===== config.mk =====
export PLATFORM = asap7
export DESIGN_NAME = lift_door_ctrl_flat
export DESIGN_NICKNAME = d
export VERILOG_FILES = /design/src/rtl/lift_pkg.sv /design/src/rtl/lift_door_ctrl_if.sv /design/src/rtl/lift_led_blinker.sv /design/src/rtl/lift_door_ctrl.sv /design/src/flat_wrapper.sv
export SDC_FILE = /design/constraint.sdc
export NUM_CORES = 1
export LEC_CHECK = 0
export ABC_CLOCK_PERIOD_IN_PS = 550
export CAP_MARGIN = 10
export CORE_ASPECT_RATIO = 0.8
export CORE_MARGIN = 2.5
export CORE_UTILIZATION = 50
export CORNER = BC
export DETAILED_ROUTE_END_ITERATION = 16
export DONT_BUFFER_PORTS = 1
export PLACE_DENSITY = 0.7
export REMOVE_ABC_BUFFERS = 1
export SLEW_MARGIN = 30
export SYNTH_ARGS = -nofsm -noshare
export SYNTH_HDL_FRONTEND = slang
export SYNTH_SLANG_ARGS = --single-unit

===== constraint.sdc =====
# times in ps, capacitances in fF
create_clock -name clk -period 550 [get_ports clk]
set_clock_uncertainty 5 [all_clocks]
set_input_delay 55 -clock clk [delete_from_list [all_inputs] [get_ports clk]]
set_output_delay 55 -clock clk [all_outputs]
set_load 0.5 [all_outputs]

===== src/rtl/lift_pkg.sv =====
// Shared types and helpers for the lift door sequencer.
package lift_pkg;

  typedef enum logic [1:0] {
    DOOR_IDLE,
    DOOR_OPENING,
    DOOR_OPEN,
    DOOR_CLOSING
  } door_state_e;

  // Widest LED bar floor_onehot can produce; callers truncate to their width.
  localparam int unsigned MaxFloors = 256;

  function automatic int unsigned max3(int unsigned a, int unsigned b, int unsigned c);
    int unsigned m;
    m = (a > b) ? a : b;
    return (m > c) ? m : c;
  endfunction

  // Bits needed to hold 0..max_val-1, never less than one.
  function automatic int unsigned cnt_width(int unsigned max_val);
    return (max_val > 1) ? $clog2(max_val) : 1;
  endfunction

  function automatic logic [MaxFloors-1:0] floor_onehot(int unsigned floor, int unsigned n);
    logic [MaxFloors-1:0] oh;
    oh = '0;
    for (int unsigned i = 0; i < MaxFloors; i++) begin
      oh[i] = (i == floor) && (i < n);
    end
    return oh;
  endfunction

endpackage


===== src/rtl/lift_door_ctrl_if.sv =====
// Scheduler/panel-facing signal bundle of the door sequencer.
// Optional obstruct input exists only when LIFT_DOOR_OBSTRUCT_EN is defined.
interface lift_door_ctrl_if #(
  parameter int unsigned NUM_FLOORS = 16,
  parameter int unsigned FLOOR_W    = 4
);
  logic                  open_req;
  logic                  close_req;
  logic                  hold_req;
  logic [FLOOR_W-1:0]    lift_num;
`ifdef LIFT_DOOR_OBSTRUCT_EN
  logic                  obstruct;
`endif
  logic [NUM_FLOORS-1:0] led;
  logic                  door_open;
  logic                  door_busy;
  logic                  closed_pls;
  logic                  bad_floor;

  modport master (
`ifdef LIFT_DOOR_OBSTRUCT_EN
    output obstruct,
`endif
    output open_req, close_req, hold_req, lift_num,
    input  led, door_open, door_busy, closed_pls, bad_floor
  );

  modport slave (
`ifdef LIFT_DOOR_OBSTRUCT_EN
    input  obstruct,
`endif
    input  open_req, close_req, hold_req, lift_num,
    output led, door_open, door_busy, closed_pls, bad_floor
  );
endinterface


===== src/rtl/lift_led_blinker.sv =====
// Free-running LED blink phase; restart forces the lit half and realigns the period.
module lift_led_blinker
  import lift_pkg::*;
#(
  parameter int unsigned BLINK_CYC = 25
) (
  input  logic clk,
  input  logic rst_n,
  input  logic restart,
  output logic blink
);
  localparam int unsigned CntW = cnt_width(BLINK_CYC);
  localparam logic [CntW-1:0] CntLast = CntW'(BLINK_CYC - 1);

  logic [CntW-1:0] cnt_q;
  logic            blink_q;

  always_ff @(posedge clk or negedge rst_n) begin
    if (!rst_n) begin
      cnt_q   <= '0;
      blink_q <= 1'b1;
    end else if (restart) begin
      cnt_q   <= '0;
      blink_q <= 1'b1;
    end else if (cnt_q == CntLast) begin
      cnt_q   <= '0;
      blink_q <= ~blink_q;
    end else begin
      cnt_q <= cnt_q + CntW'(1);
    end
  end

  assign blink = blink_q;
endmodule


===== src/rtl/lift_door_ctrl.sv =====
// Per-car door sequencer: IDLE/OPENING/OPEN/CLOSING under timers, one-hot floor LED bar.
// Define LIFT_DOOR_OBSTRUCT_EN to add the obstruct input (reopen / dwell hold).
module lift_door_ctrl
  import lift_pkg::*;
#(
  parameter int unsigned NUM_FLOORS = 16,
  parameter int unsigned FLOOR_W    = 4,
  parameter int unsigned MOVE_CYC   = 100,
  parameter int unsigned OPEN_CYC   = 500,
  parameter int unsigned BLINK_CYC  = 25
) (
  input logic             clk,
  input logic             rst_n,
  lift_door_ctrl_if.slave bus
);
  localparam int unsigned TimerW = cnt_width(max3(MOVE_CYC, OPEN_CYC, BLINK_CYC));
  localparam logic [TimerW-1:0] MoveLast = TimerW'(MOVE_CYC - 1);
  localparam logic [TimerW-1:0] OpenLast = TimerW'(OPEN_CYC - 1);

  door_state_e           state_q;
  logic [FLOOR_W-1:0]    floor_q;
  logic [TimerW-1:0]     timer_q;
  logic                  closed_evt_q;
  logic [NUM_FLOORS-1:0] led_q;
  logic                  door_open_q, door_busy_q, closed_pls_q, bad_floor_q;

  logic obstruct;
`ifdef LIFT_DOOR_OBSTRUCT_EN
  assign obstruct = bus.obstruct;
`else
  assign obstruct = 1'b0;
`endif

  logic floor_ok, start_ok, bad_req, reload, to_closing, reopen, restart, blink;
  logic [NUM_FLOORS-1:0] floor_oh, led_now;

  assign floor_ok   = 32'(bus.lift_num) < NUM_FLOORS;
  assign start_ok   = (state_q == DOOR_IDLE) && bus.open_req && floor_ok;
  assign bad_req    = (state_q == DOOR_IDLE) && bus.open_req && !floor_ok;
  // Hold (or obstruction) wins over close when both arrive together.
  assign reload     = bus.hold_req || obstruct;
  assign to_closing = (state_q == DOOR_OPEN) && !reload && (bus.close_req || timer_q == '0);
  assign reopen     = (state_q == DOOR_CLOSING) && (bus.open_req || bus.hold_req || obstruct);
  assign restart    = start_ok || to_closing || reopen;

  lift_led_blinker #(
    .BLINK_CYC(BLINK_CYC)
  ) u_blinker (
    .clk    (clk),
    .rst_n  (rst_n),
    .restart(restart),
    .blink  (blink)
  );

  assign floor_oh = NUM_FLOORS'(floor_onehot(32'(floor_q), NUM_FLOORS));

  always_comb begin
    led_now = '0;
    unique case (state_q)
      DOOR_IDLE:    led_now = '0;
      DOOR_OPEN:    led_now = floor_oh;
      default:      led_now = floor_oh & {NUM_FLOORS{blink}};
    endcase
  end

  always_ff @(posedge clk or negedge rst_n) begin
    if (!rst_n) begin
      state_q      <= DOOR_IDLE;
      floor_q      <= '0;
      timer_q      <= '0;
      closed_evt_q <= 1'b0;
      led_q        <= '0;
      door_open_q  <= 1'b0;
      door_busy_q  <= 1'b0;
      closed_pls_q <= 1'b0;
      bad_floor_q  <= 1'b0;
    end else begin
      led_q        <= led_now;
      door_open_q  <= (state_q == DOOR_OPEN);
      door_busy_q  <= (state_q != DOOR_IDLE);
      closed_pls_q <= closed_evt_q;
      bad_floor_q  <= bad_req;
      closed_evt_q <= 1'b0;
      unique case (state_q)
        DOOR_IDLE: begin
          if (start_ok) begin
            state_q <= DOOR_OPENING;
            floor_q <= bus.lift_num;
            timer_q <= MoveLast;
          end
        end
        DOOR_OPENING: begin
          if (timer_q == '0) begin
            state_q <= DOOR_OPEN;
            timer_q <= OpenLast;
          end else begin
            timer_q <= timer_q - TimerW'(1);
          end
        end
        DOOR_OPEN: begin
          if (reload) begin
            timer_q <= OpenLast;
          end else if (to_closing) begin
            state_q <= DOOR_CLOSING;
            timer_q <= MoveLast;
          end else begin
            timer_q <= timer_q - TimerW'(1);
          end
        end
        DOOR_CLOSING: begin
          if (reopen) begin
            // Reverse from the current leaf position rather than restarting the stroke.
            state_q <= DOOR_OPENING;
            timer_q <= MoveLast - timer_q;
          end else if (timer_q == '0) begin
            state_q      <= DOOR_IDLE;
            closed_evt_q <= 1'b1;
          end else begin
            timer_q <= timer_q - TimerW'(1);
          end
        end
        default: state_q <= DOOR_IDLE;
      endcase
    end
  end

  assign bus.led        = led_q;
  assign bus.door_open  = door_open_q;
  assign bus.door_busy  = door_busy_q;
  assign bus.closed_pls = closed_pls_q;
  assign bus.bad_floor  = bad_floor_q;
endmodule


===== src/flat_wrapper.sv =====
// flat-port wrapper written by rule: the top's interface ports become plain ports
module lift_door_ctrl_flat import lift_pkg::*;
#(
  parameter int unsigned NUM_FLOORS = 16,
  parameter int unsigned FLOOR_W    = 4,
  parameter int unsigned MOVE_CYC   = 100,
  parameter int unsigned OPEN_CYC   = 500,
  parameter int unsigned BLINK_CYC  = 25
)
  (clk, rst_n, bus_open_req, bus_close_req, bus_hold_req, bus_lift_num, bus_led, bus_door_open, bus_door_busy, bus_closed_pls, bus_bad_floor);
  lift_door_ctrl_if #(.NUM_FLOORS(NUM_FLOORS), .FLOOR_W(FLOOR_W)) bus_i ();
  input logic clk;
  input logic rst_n;
  input wire logic [$bits(bus_i.open_req)-1:0] bus_open_req;
  input wire logic [$bits(bus_i.close_req)-1:0] bus_close_req;
  input wire logic [$bits(bus_i.hold_req)-1:0] bus_hold_req;
  input wire logic [$bits(bus_i.lift_num)-1:0] bus_lift_num;
  output wire logic [$bits(bus_i.led)-1:0] bus_led;
  output wire logic [$bits(bus_i.door_open)-1:0] bus_door_open;
  output wire logic [$bits(bus_i.door_busy)-1:0] bus_door_busy;
  output wire logic [$bits(bus_i.closed_pls)-1:0] bus_closed_pls;
  output wire logic [$bits(bus_i.bad_floor)-1:0] bus_bad_floor;
  assign bus_i.open_req = bus_open_req;
  assign bus_i.close_req = bus_close_req;
  assign bus_i.hold_req = bus_hold_req;
  assign bus_i.lift_num = bus_lift_num;
  assign bus_led = bus_i.led;
  assign bus_door_open = bus_i.door_open;
  assign bus_door_busy = bus_i.door_busy;
  assign bus_closed_pls = bus_i.closed_pls;
  assign bus_bad_floor = bus_i.bad_floor;
  lift_door_ctrl #(.NUM_FLOORS(NUM_FLOORS), .FLOOR_W(FLOOR_W), .MOVE_CYC(MOVE_CYC), .OPEN_CYC(OPEN_CYC), .BLINK_CYC(BLINK_CYC)) u_core (.clk(clk), .rst_n(rst_n), .bus(bus_i));
endmodule

==> results of run 1 <==
## power groups by stage
stage / registers, mW / logic (mW) / clock network (mW)
finish: 0.0699 / 0.00614 / 0.0566
floorplan: 0.0722 / 0.00365 / 0
detailed placement: 0.0721 / 0.00373 / 0
global placement: 0.0721 / 0.00374 / 0
CTS: 0.0699 / 0.00602 / 0.0573
global route: 0.0699 / 0.00667 / 0.0607
## layout make-up
| type | instances | share of cell area, % |
|---|---|---|
| sequential | 41 | 42.9 |
| clock buffer | 5 | 1.01 |
| timing repair buffer | 1 | 0.201 |
| clock inverter | 3 | 0.684 |
| inverter | 39 | 4.70 |
| tap | 52 | 4.18 |
| multi-input combinational | 144 | 41.3 |
| tie | 42 | 5.07 |
## routing by layer
metal	global-route usage (%)	part of all wire (%)
M5	1.46	4.1
M7	0	0
M3	7.35	44
M4	1.88	13
M2	10.1	39
M6	0	0
## cell families after synthesis
group / after synthesis
and+or+nand+nor: 90
AOI/OAI and AO/OA: 47
xor gates and xnor gates: 7
other: 2
DFF: 41
buffers and inverters: 49
## through the flow
stage / setup slack (ps) / hold slack (ps)
final: 312 / 6.66
after global routing: 308 / 3.41
after detailed placement: 319 / 26.4
after floorplan: 331 / 24.2
after global placement: 322 / 26.0
after CTS: 315 / 6.02
## cell usage after synthesis, drive strengths merged (2+ instances only)
master	number
AND3	22
AO22	2
OA22	2
AOI21	2
AND4	6
OA211	3
AO221	4
BUF	10
INV	39
OR5	2
OR3	11
NAND2	9
OA21	7
AO32	2
XNOR2	6
DFFASRHQN	41
AND2	25
NOR2	10
OR4	2
AO21	14
OA31	2
AOI22	3
OAI21	5
## worst register-to-register path, stage delays in order, from the launching register on
cell and delay (ps):
DFFASRHQNx1 66, AND4x2 41, AND3x1 43, OA211x2 31
NOR3x1 21, NAND2x1 17
## registers in the layout, summed over array words and instances, names as in the netlist, 2 cells and up
register,count
u_core.state_q,2
u_core.bus.led,16
u_core.floor_q,4
u_core.timer_q,9
u_core.u_blinker.cnt_q,5
## how the worst max path moves through the flow
stage	from	end	slack, ps	depth (start not counted)
after floorplan	u_core.timer_q[0]	u_core.timer_q[2]	331	5
after global placement	u_core.timer_q[0]	u_core.timer_q[2]	322	5
after detailed placement	u_core.timer_q[0]	u_core.timer_q[2]	319	5
after CTS	u_core.timer_q[0]	u_core.state_q[0]	315	5
after global routing	u_core.timer_q[0]	u_core.u_blinker.blink	308	5
final	u_core.timer_q[0]	u_core.u_blinker.blink	312	5
## layout by cell type, fill, tap and decap left out, drive strengths merged, types with 2 or more instances in the layout
master and n:
AND2 25, AND3 22, AND4 6, AO21 14, AO22 2, AO221 4, AO32 2, AOI21 2
AOI22 3, BUF 6, DFFASRHQN 41, INV 42, NAND2 9, NOR2 10, OA21 7, OA211 3
OA22 2, OA31 2, OAI21 5, OR3 11, OR4 2, OR5 2, TIEHI 41, XNOR2 6
## what timing repair did
| action | in CTS | in global routing |
|---|---|---|
| hold buffers | 1 | 0 |
| endpoints found under the setup margin | 0 | 0 |
| endpoints found under the hold margin | 41 | 0 |
==> impl_metrics.csv, run 1 <==
group,metric,value,unit
timing,tightest_slew,138,ps
die,row_count,26,
detailed_routing,routed_wl,612,um
worst_setup_path,cp.required,572,ps
timing,rsz0062_at_grt,"no",
logic_synthesis,yosysSeqAreaShare,46.8,%
min_path,worstHoldStart,"bus_lift_num[2]",
final_layout,final_cell_area,36.3,um2
detailed_routing,wl_m2,237,um
timing,setup_tns,0,ps
min_path,hold_path.class,"primary input to flop",
logic_synthesis,syn_avg_cell_area,0.141,um2
worst_setup_path,max_stage_delay,66,ps
worst_setup_path,crit_type,"flop to flop",
detailed_routing,dr.pass1.iters,2,
logic_synthesis,syn_inst,236,
worst_setup_path,reg2reg_depth,5,
clock_network,clk_path_buf_depth,2,
die,die-width,14.1,um
detailed_routing,m4WireLength,79,um
logic_synthesis,synth_area_leaders,"DFFASRHQNx1 47%, AND2x2 6.6%, AND3x1 5.5%",
clock_network,cts_resized,0,
timing,period_share,43.2,%
power,power,133,uW
worst_setup_path,regToRegEndpoint,"u_core.u_blinker.blink",
timing,max_freq,4.21,GHz
placed_design,gp_congestion,0.557,
final_layout,final.fill_count,356,
worst_setup_path,crit_family,"simple AND/OR/NAND/NOR gates",
flow_run,max_cap_viol_count,0,
timing,slew_headroom,57.0,%
final_layout,insertedDiodeCount,0,
die,dieArea,173,um2
logic_synthesis,yosysTopAreaCell,"DFFASRHQNx1",
power,clkPwrFrac,42.7,%
logic_synthesis,synth_warnings,1,
logic_synthesis,netlist_area,33.2,um2
run_status,outcome,"complete, no violations",
logic_synthesis,synth_compound_area_share,16.7,%
detailed_routing,ant_nets,0,
clock_network,cts.clk_slew.worst_paths,31,ps
power,p_sw,45.9,uW
worst_setup_path,cp_num_buf_inv,0,
clock_network,htreeDepth,2,
clock_network,cts_num_sinks,41,
timing,hold_viol,0,
power,pwr-share-comb,4.6,%
die,core,63.7,um2
clock_network,cts_made_buffers,5,
global_route,gr-total-overflow,0,
global_route,first_global_vias,1889,
final_layout,multiInputGateArea,15.0,um2
clock_network,cts_tree,"done",
final_layout,final_core_util,56.9,%
clock_network,clock_latency,41,ps
worst_setup_path,crit_arrival,259,ps
power,p_leak,18.6,nW
worst_setup_path,r2r_slack,312,ps
global_route,grt_usage,4.24,%
logic_synthesis,ys_ff_latch,41,
clock_network,cts_root_buf,"BUFx2",
die,fp.dieH,12.3,um
worst_setup_path,endpoint_kind,"flop",
worst_setup_path,critPathMaxFanout,10,
power,switching_share,34.6,%
power,irDropWorstVdd,1150,uV
worst_setup_path,cp-start-kind,"flop",
timing,slew_violations,0,
final_layout,area_growth,9.22,%
die,initial_core_util,52.1,%
placed_design,hpwl,467,um
placed_design,place_area,35.6,um2
placed_design,port_buffers,0,
detailed_routing,remaining_drc_errors,0,
logic_synthesis,synth-adder-area-share,0,%
logic_synthesis,synth_xor_area_share,3.38,%
power,power_density,3660,nW/um2
detailed_routing,vias,2168,
worst_setup_path,path_cells,"AND4x2 > AND3x1 > OA211x2 > NOR3x1 > NAND2x1",
die,io_pins,29,
global_route,grt_pass1_wl,945,um
logic_synthesis,yosys.area_share.simple,25.0,%
clock_network,postCtsSetupRepairBufs,0,
min_path,hold_depth,1,
logic_synthesis,synth_comb_area_leader,"simple AND/OR/NAND/NOR gates",
detailed_routing,drtIter0Drc,81,
final_layout,finalNonFillerCells,327,
final_layout,seq_area,15.5,um2
logic_synthesis,ys_types,37,
logic_synthesis,synthArstFlopShare,100,%
power,seqPwrFrac,52.7,%
worst_setup_path,cpMaxStageDelayCell,"DFFASRHQNx1",
detailed_routing,vias_per_cell,6.63,
logic_synthesis,synth_flop_cell,"DFFASRHQNx1",
logic_synthesis,synth_top_area_share,46.8,%
placed_design,placedCellCount,318,
min_path,whs_endpoint,"u_core.floor_q[2]",
power,p_int,86.7,uW
worst_setup_path,worstReg2RegStart,"u_core.timer_q[0]",
timing,min_period,238,ps
timing,report.final.setup_viol,0,
final_layout,nNetsFinal,283,
final_layout,drive_gt1_share,22.9,%
detailed_routing,wire_per_inst,1.87,um
detailed_routing,wl_m3,269,um
global_route,grt_start_max_net_pins,42,
Power figures use the tool's default switching activity.
==> run 2: changes to the inputs <==
- ABC_AREA: unset -> 1
- ABC_CLOCK_PERIOD_IN_PS: 550 -> 250
- clock period: 550 -> 250 ps (I/O delays scaled with it)
==> impl_metrics.csv, run 2 <==
group,metric,value,unit
clock_network,postCtsSetupRepairBufs,0,
die,io_pins,29,
detailed_routing,vias_per_cell,5.94,
timing,slew_violations,0,
min_path,hold_path.class,"primary input to flop",
worst_setup_path,crit_family,"simple AND/OR/NAND/NOR gates",
logic_synthesis,synth_area_leaders,"DFFASRHQNx1 44%, NOR2x1 7.0%, AND3x1 6.0%",
detailed_routing,vias,2211,
logic_synthesis,synth_compound_area_share,14.3,%
logic_synthesis,synth-adder-area-share,0,%
final_layout,drive_gt1_share,20.1,%
timing,min_period,228,ps
detailed_routing,routed_wl,643,um
logic_synthesis,yosys.area_share.simple,28.1,%
timing,period_share,91.3,%
clock_network,clock_latency,40,ps
final_layout,nNetsFinal,326,
clock_network,cts_num_sinks,41,
worst_setup_path,cpMostUsedCell,"NAND2x2",
clock_network,cts_root_buf,"BUFx2",
detailed_routing,dr.pass1.iters,2,
logic_synthesis,yosysTopAreaCell,"DFFASRHQNx1",
die,core,68.1,um2
die,fp.dieH,12.5,um
timing,timing.hold.ws,2.44,ps
clock_network,cts_made_buffers,5,
logic_synthesis,synth_comb_area_leader,"simple AND/OR/NAND/NOR gates",
flow_run,max_cap_viol_count,0,
placed_design,gp_congestion,0.559,
logic_synthesis,yosysSeqAreaShare,44.1,%
final_layout,insertedDiodeCount,0,
worst_setup_path,endpoint_kind,"flop",
timing,tightest_slew,140,ps
global_route,grt_pass1_wl,1040,um
clock_network,cts.clk_slew.worst_paths,30,ps
placed_design,place_area,38.4,um2
power,p_leak,18.6,nW
logic_synthesis,synth_flop_cell,"DFFASRHQNx1",
worst_setup_path,path_cells,"NAND2x2 > NOR2x2 > NAND3x2 > NAND2x2 > AOI211x1 > NAND2x2 > NOR2x1",
global_route,first_global_vias,2057,
logic_synthesis,synthArstFlopShare,100,%
clock_network,cts_tree,"done",
worst_setup_path,cp_num_buf_inv,0,
clock_network,htreeDepth,2,
logic_synthesis,ys_types,28,
worst_setup_path,critPathMaxFanout,7,
global_route,grt_start_max_net_pins,42,
final_layout,final_cell_mix,"48 x INVx1, 41 x DFFASRHQNx1, 41 x TIEHIx1, 28 x NOR2x1, 24 x AND3x1",
die,initial_core_util,51.7,%
power,irDropWorstVdd,7060,uV
logic_synthesis,netlist_area,35.2,um2
timing,max_freq,4.38,GHz
logic_synthesis,syn_inst,258,
logic_synthesis,ys_ff_latch,41,
placed_design,placedCellCount,351,
logic_synthesis,synth.most_common_cell,"INVx1",
timing,hold_viol,0,
worst_setup_path,max_stage_delay,63,ps
timing,slew_headroom,56.4,%
die,dieArea,180,um2
timing,rsz0062_at_grt,"no",
logic_synthesis,synth_top_area_share,44.1,%
detailed_routing,remaining_drc_errors,0,
worst_setup_path,cp.required,272,ps
final_layout,final_cell_area,40.0,um2
die,row_count,27,
worst_setup_path,cp-start-kind,"flop",
global_route,grt_usage,4.46,%
logic_synthesis,synthTopCellsByCount,"48 x INVx1, 41 x DFFASRHQNx1, 28 x NOR2x1",
timing,setup_tns,0,ps
detailed_routing,ant_nets,0,
placed_design,hpwl,515,um
run_status,outcome,"complete, no violations",
final_layout,largest_register_ffs,16,
die,die-width,14.4,um
global_route,gr-total-overflow,0,
logic_synthesis,synth_warnings,1,
logic_synthesis,syn_avg_cell_area,0.137,um2
worst_setup_path,crit_arrival,250,ps
detailed_routing,drtIter0Drc,31,
power,power_density,32900,nW/um2
final_layout,area_growth,13.5,%
worst_setup_path,crit_type,"flop to flop",
clock_network,clk_path_buf_depth,2,
detailed_routing,wire_per_inst,1.73,um
timing,report.final.setup_viol,0,
final_layout,final_common_cell,"INVx1",
worst_setup_path,cpMaxStageDelayCell,"DFFASRHQNx1",
placed_design,port_buffers,0,
logic_synthesis,synth_xor_area_share,5.01,%
final_layout,finalNonFillerCells,372,
## run 2: area by class of cell
| type | count | area (um2) |
|---|---|---|
| Inverter | 50 | 2.23 |
| Sequential cell | 41 | 15.5 |
| Tie cell | 42 | 1.84 |
| Fill cell | 386 | 28.1 |
| Clock buffer | 5 | 0.365 |
| Timing Repair Buffer | 19 | 1.47 |
| Clock inverter | 3 | 0.248 |
| Tap cell | 54 | 1.57 |
| Multi-Input combinational cell | 158 | 16.7 |
## run 2: final timing paths
kind	startpoint	to	slack [ps]	cells after the start
worst max-delay path	u_core.timer_q[0]	u_core.u_blinker.cnt_q[4]	22	7
worst min-delay path	bus_lift_num[2]	u_core.floor_q[2]	2	3
worst max register to register	u_core.timer_q[0]	u_core.u_blinker.cnt_q[4]	22	7
worst min register to register	u_core.closed_evt_q	u_core.bus.closed_pls	26	1
max in group asynchronous	rst_n	u_core.u_blinker.blink	170	2
min in group asynchronous	rst_n	u_core.bus.led[6]	8	2
## run 2: cell families (layout without fill, tap and decap cells)
group | count (synthesis) | count (layout)
and+or+nand+nor | 101 | 101
AOI/OAI and AO/OA | 46 | 46
xor gates and xnor gates | 11 | 11
DFF | 41 | 41
buffers and inverters | 57 | 77
other | 2 | 42
## run 2: power by group
part	internal, mW	switching [mW]
registers	0.322	0.100
clock network	0.0354	0.0872
logic	0.332	0.438
total	0.689	0.625
## run 2: through the flow
| step | utilization [%] | worst slack (ps) | total power [mW] |
|---|---|---|---|
| CTS | 58.5 | 23.4 | 1.32 |
| global placement | 56.4 | 29.7 | 1.17 |
| detailed placement | 56.4 | 28.3 | 1.18 |
| finish | 58.7 | 21.9 | 1.31 |
| global route | 58.7 | 12.8 | 1.37 |
| floorplan | - | 18.5 | 1.08 |
## run 2: worst reg2reg max path, stage delays in order (launching register included)
cell         delay [ps]
DFFASRHQNx1          63
NAND2x2              24
NOR2x2               20
NAND3x2              24
NAND2x2              16
AOI211x1             36
NAND2x2              17
NOR2x1               10
## run 2: timing repair
item / CTS / global route
hold buffers: 11 / 2
resized for setup: 0 / 0
endpoints found under the hold margin: 48 / 2
## run 2: per-layer routing
layer,share of wire [%],routed length (um),track usage [%]
M2,41,262,10.4
M3,44,282,8.25
M4,11,71,1.90
M5,4.2,27,1.17
M6,0,0,0
M7,0,0,0
==> run 3: changes to the inputs <==
- REMOVE_ABC_BUFFERS: 1 -> unset
- SETUP_SLACK_MARGIN: unset -> 40.0
==> impl_metrics.csv, run 3 (synthesis gave the netlist of run 2 again) <==
group,metric,value,unit
power,power,1.41,mW
final_layout,area_growth,16.8,%
global_route,first_global_vias,2126,
flow_run,max_cap_viol_count,0,
die,die-width,14.4,um
placed_design,port_buffers,0,
clock_network,cts_tree,"done",
global_route,gr-total-overflow,0,
die,initial_core_util,51.7,%
timing,hold_viol,4,
worst_setup_path,cp-start-kind,"flop",
power,pwr-share-comb,59.4,%
run_status,outcome,"complete, but fails checks",
placed_design,placedCellCount,349,
final_layout,drive_gt1_share,22.6,%
placed_design,hpwl,488,um
worst_setup_path,endpoint_kind,"flop",
min_path,hold_path.class,"primary input to asynchronous set/reset pin",
global_route,grt_pass1_wl,1040,um
worst_setup_path,cp.required,272,ps
clock_network,clk_path_buf_depth,2,
power,p_leak,20.0,nW
power,power_density,34200,nW/um2
timing,tightest_slew,134,ps
worst_setup_path,worstReg2RegStart,"u_core.state_q[1]",
die,core,68.1,um2
clock_network,cts_made_buffers,5,
worst_setup_path,cp-startpoint,"u_core.state_q[1]",
die,io_pins,29,
power,p_sw,632,uW
timing,slew_violations,0,
detailed_routing,m4WireLength,57,um
worst_setup_path,cpMaxStageDelayCell,"DFFASRHQNx1",
timing,slew_headroom,58.2,%
global_route,grt_start_max_net_pins,42,
final_layout,finalNonFillerCells,381,
placed_design,place_area,38.2,um2
worst_setup_path,r2r_slack,47,ps
final_layout,final_common_cell,"INVx1",
power,clkPwrFrac,12.0,%
detailed_routing,wl_m3,273,um
timing,min_period,203,ps
timing,max_freq,4.93,GHz
worst_setup_path,crit_type,"flop to flop",
die,dieArea,180,um2
worst_setup_path,crit_arrival,225,ps
global_route,grt_usage,4.40,%
placed_design,gp_congestion,0.577,
final_layout,largest_register_ffs,16,
detailed_routing,vias_per_cell,5.97,
detailed_routing,dr.pass1.iters,3,
detailed_routing,wire_per_inst,1.68,um
final_layout,nNetsFinal,335,
timing,report.final.setup_viol,0,
die,fp.dieH,12.5,um
worst_setup_path,reg2reg_depth,8,
final_layout,final_cell_mix,"48 x INVx1, 41 x DFFASRHQNx1, 41 x TIEHIx1, 27 x NOR2x1, 24 x AND3x1",
die,row_count,27,
timing,timing.hold.ws,-2.04,ps
power,seqPwrFrac,28.6,%
power,switching_share,44.9,%
clock_network,clock_latency,40,ps
worst_setup_path,path_cells,"BUFx3 > NOR2x2 > INVx3 > NOR2x2 > AND2x2 > AO21x1 > XOR2x2 > AOI21x1",
clock_network,cts_num_sinks,41,
timing,setup_slack,47.0,ps
timing,rsz0062_at_grt,"yes",
clock_network,htreeDepth,2,
worst_setup_path,max_stage_delay,47,ps
power,p_int,775,uW
final_layout,insertedDiodeCount,0,
worst_setup_path,regToRegEndpoint,"u_core.timer_q[6]",
final_layout,final_core_util,60.4,%
detailed_routing,remaining_drc_errors,0,
worst_setup_path,critPathMaxFanout,8,
timing,period_share,81.2,%
detailed_routing,ant_nets,0,
worst_setup_path,cpMostUsedCell,"NOR2x2",
clock_network,cts_root_buf,"BUFx2",
detailed_routing,wl_m2,275,um
clock_network,cts.clk_slew.worst_paths,29,ps
run_status,violations,"negative hold slack",
power,irDropWorstVdd,6390,uV
detailed_routing,routed_wl,641,um
final_layout,final_cell_area,41.2,um2
detailed_routing,drtIter0Drc,76,
detailed_routing,vias,2273,
timing,setup_tns,0,ps
placed_design,pre_cts_ws,22.4,ps
run 3: cell type report:
class,instances,area [um2]
clock buffers,7,0.831
fillers,387,26.9
flip-flops and latches,41,15.5
inverters,50,2.23
multi-input cells,158,16.8
tie cells,42,1.84
well taps,54,1.57
clock inverters,1,0.0875
repair buffers,28,2.30
run 3: repair_timing:
| item | CTS | global route |
|---|---|---|
| setup endpoints to repair | 17 | 10 |
| resized for setup | 1 | 0 |
| hold buffers | 10 | 0 |
| setup buffers | 10 | 4 |
| endpoints found under the hold margin | 49 | 0 |
| pin swaps | 2 | 2 |
run 3: worst max-delay path, delay by kind of cell, from the launching register on:
kind | cells | cell delay, ps
AOI/OAI and AO/OA | 2 | 25
xor gates and xnor gates | 1 | 20
buffers and inverters | 2 | 32
DFF | 1 | 47
and+or+nand+nor | 3 | 59
run 3: power by group through the flow:
stage	registers [mW]	clock network [mW]	logic [mW]
floorplan	0.402	0	0.702
global placement	0.430	0	0.731
detailed placement	0.431	0	0.733
CTS	0.407	0.170	0.814
global route	0.409	0.177	0.877
finish	0.403	0.168	0.836
run 3: layer usage:
layer	part of all wire, %	track usage [%]	vias up
M1	-	-	889
M2	43	10.3	1240
M6	0	0	0
M4	8.9	1.70	25
M3	43	7.77	119
M5	5.5	1.72	0
M7	0	0	-
run 3: how the worst max path moves through the flow:
stage / slack [ps] / depth (start not counted) / to
final: 47 / 8 / u_core.timer_q[6]
after detailed placement: 22 / 6 / u_core.u_blinker.cnt_q[3]
after global routing: 39 / 7 / u_core.timer_q[7]
after global placement: 28 / 6 / u_core.u_blinker.cnt_q[3]
after CTS: 41 / 9 / u_core.state_q[1]
after floorplan: 40 / 7 / u_core.u_blinker.cnt_q[0]
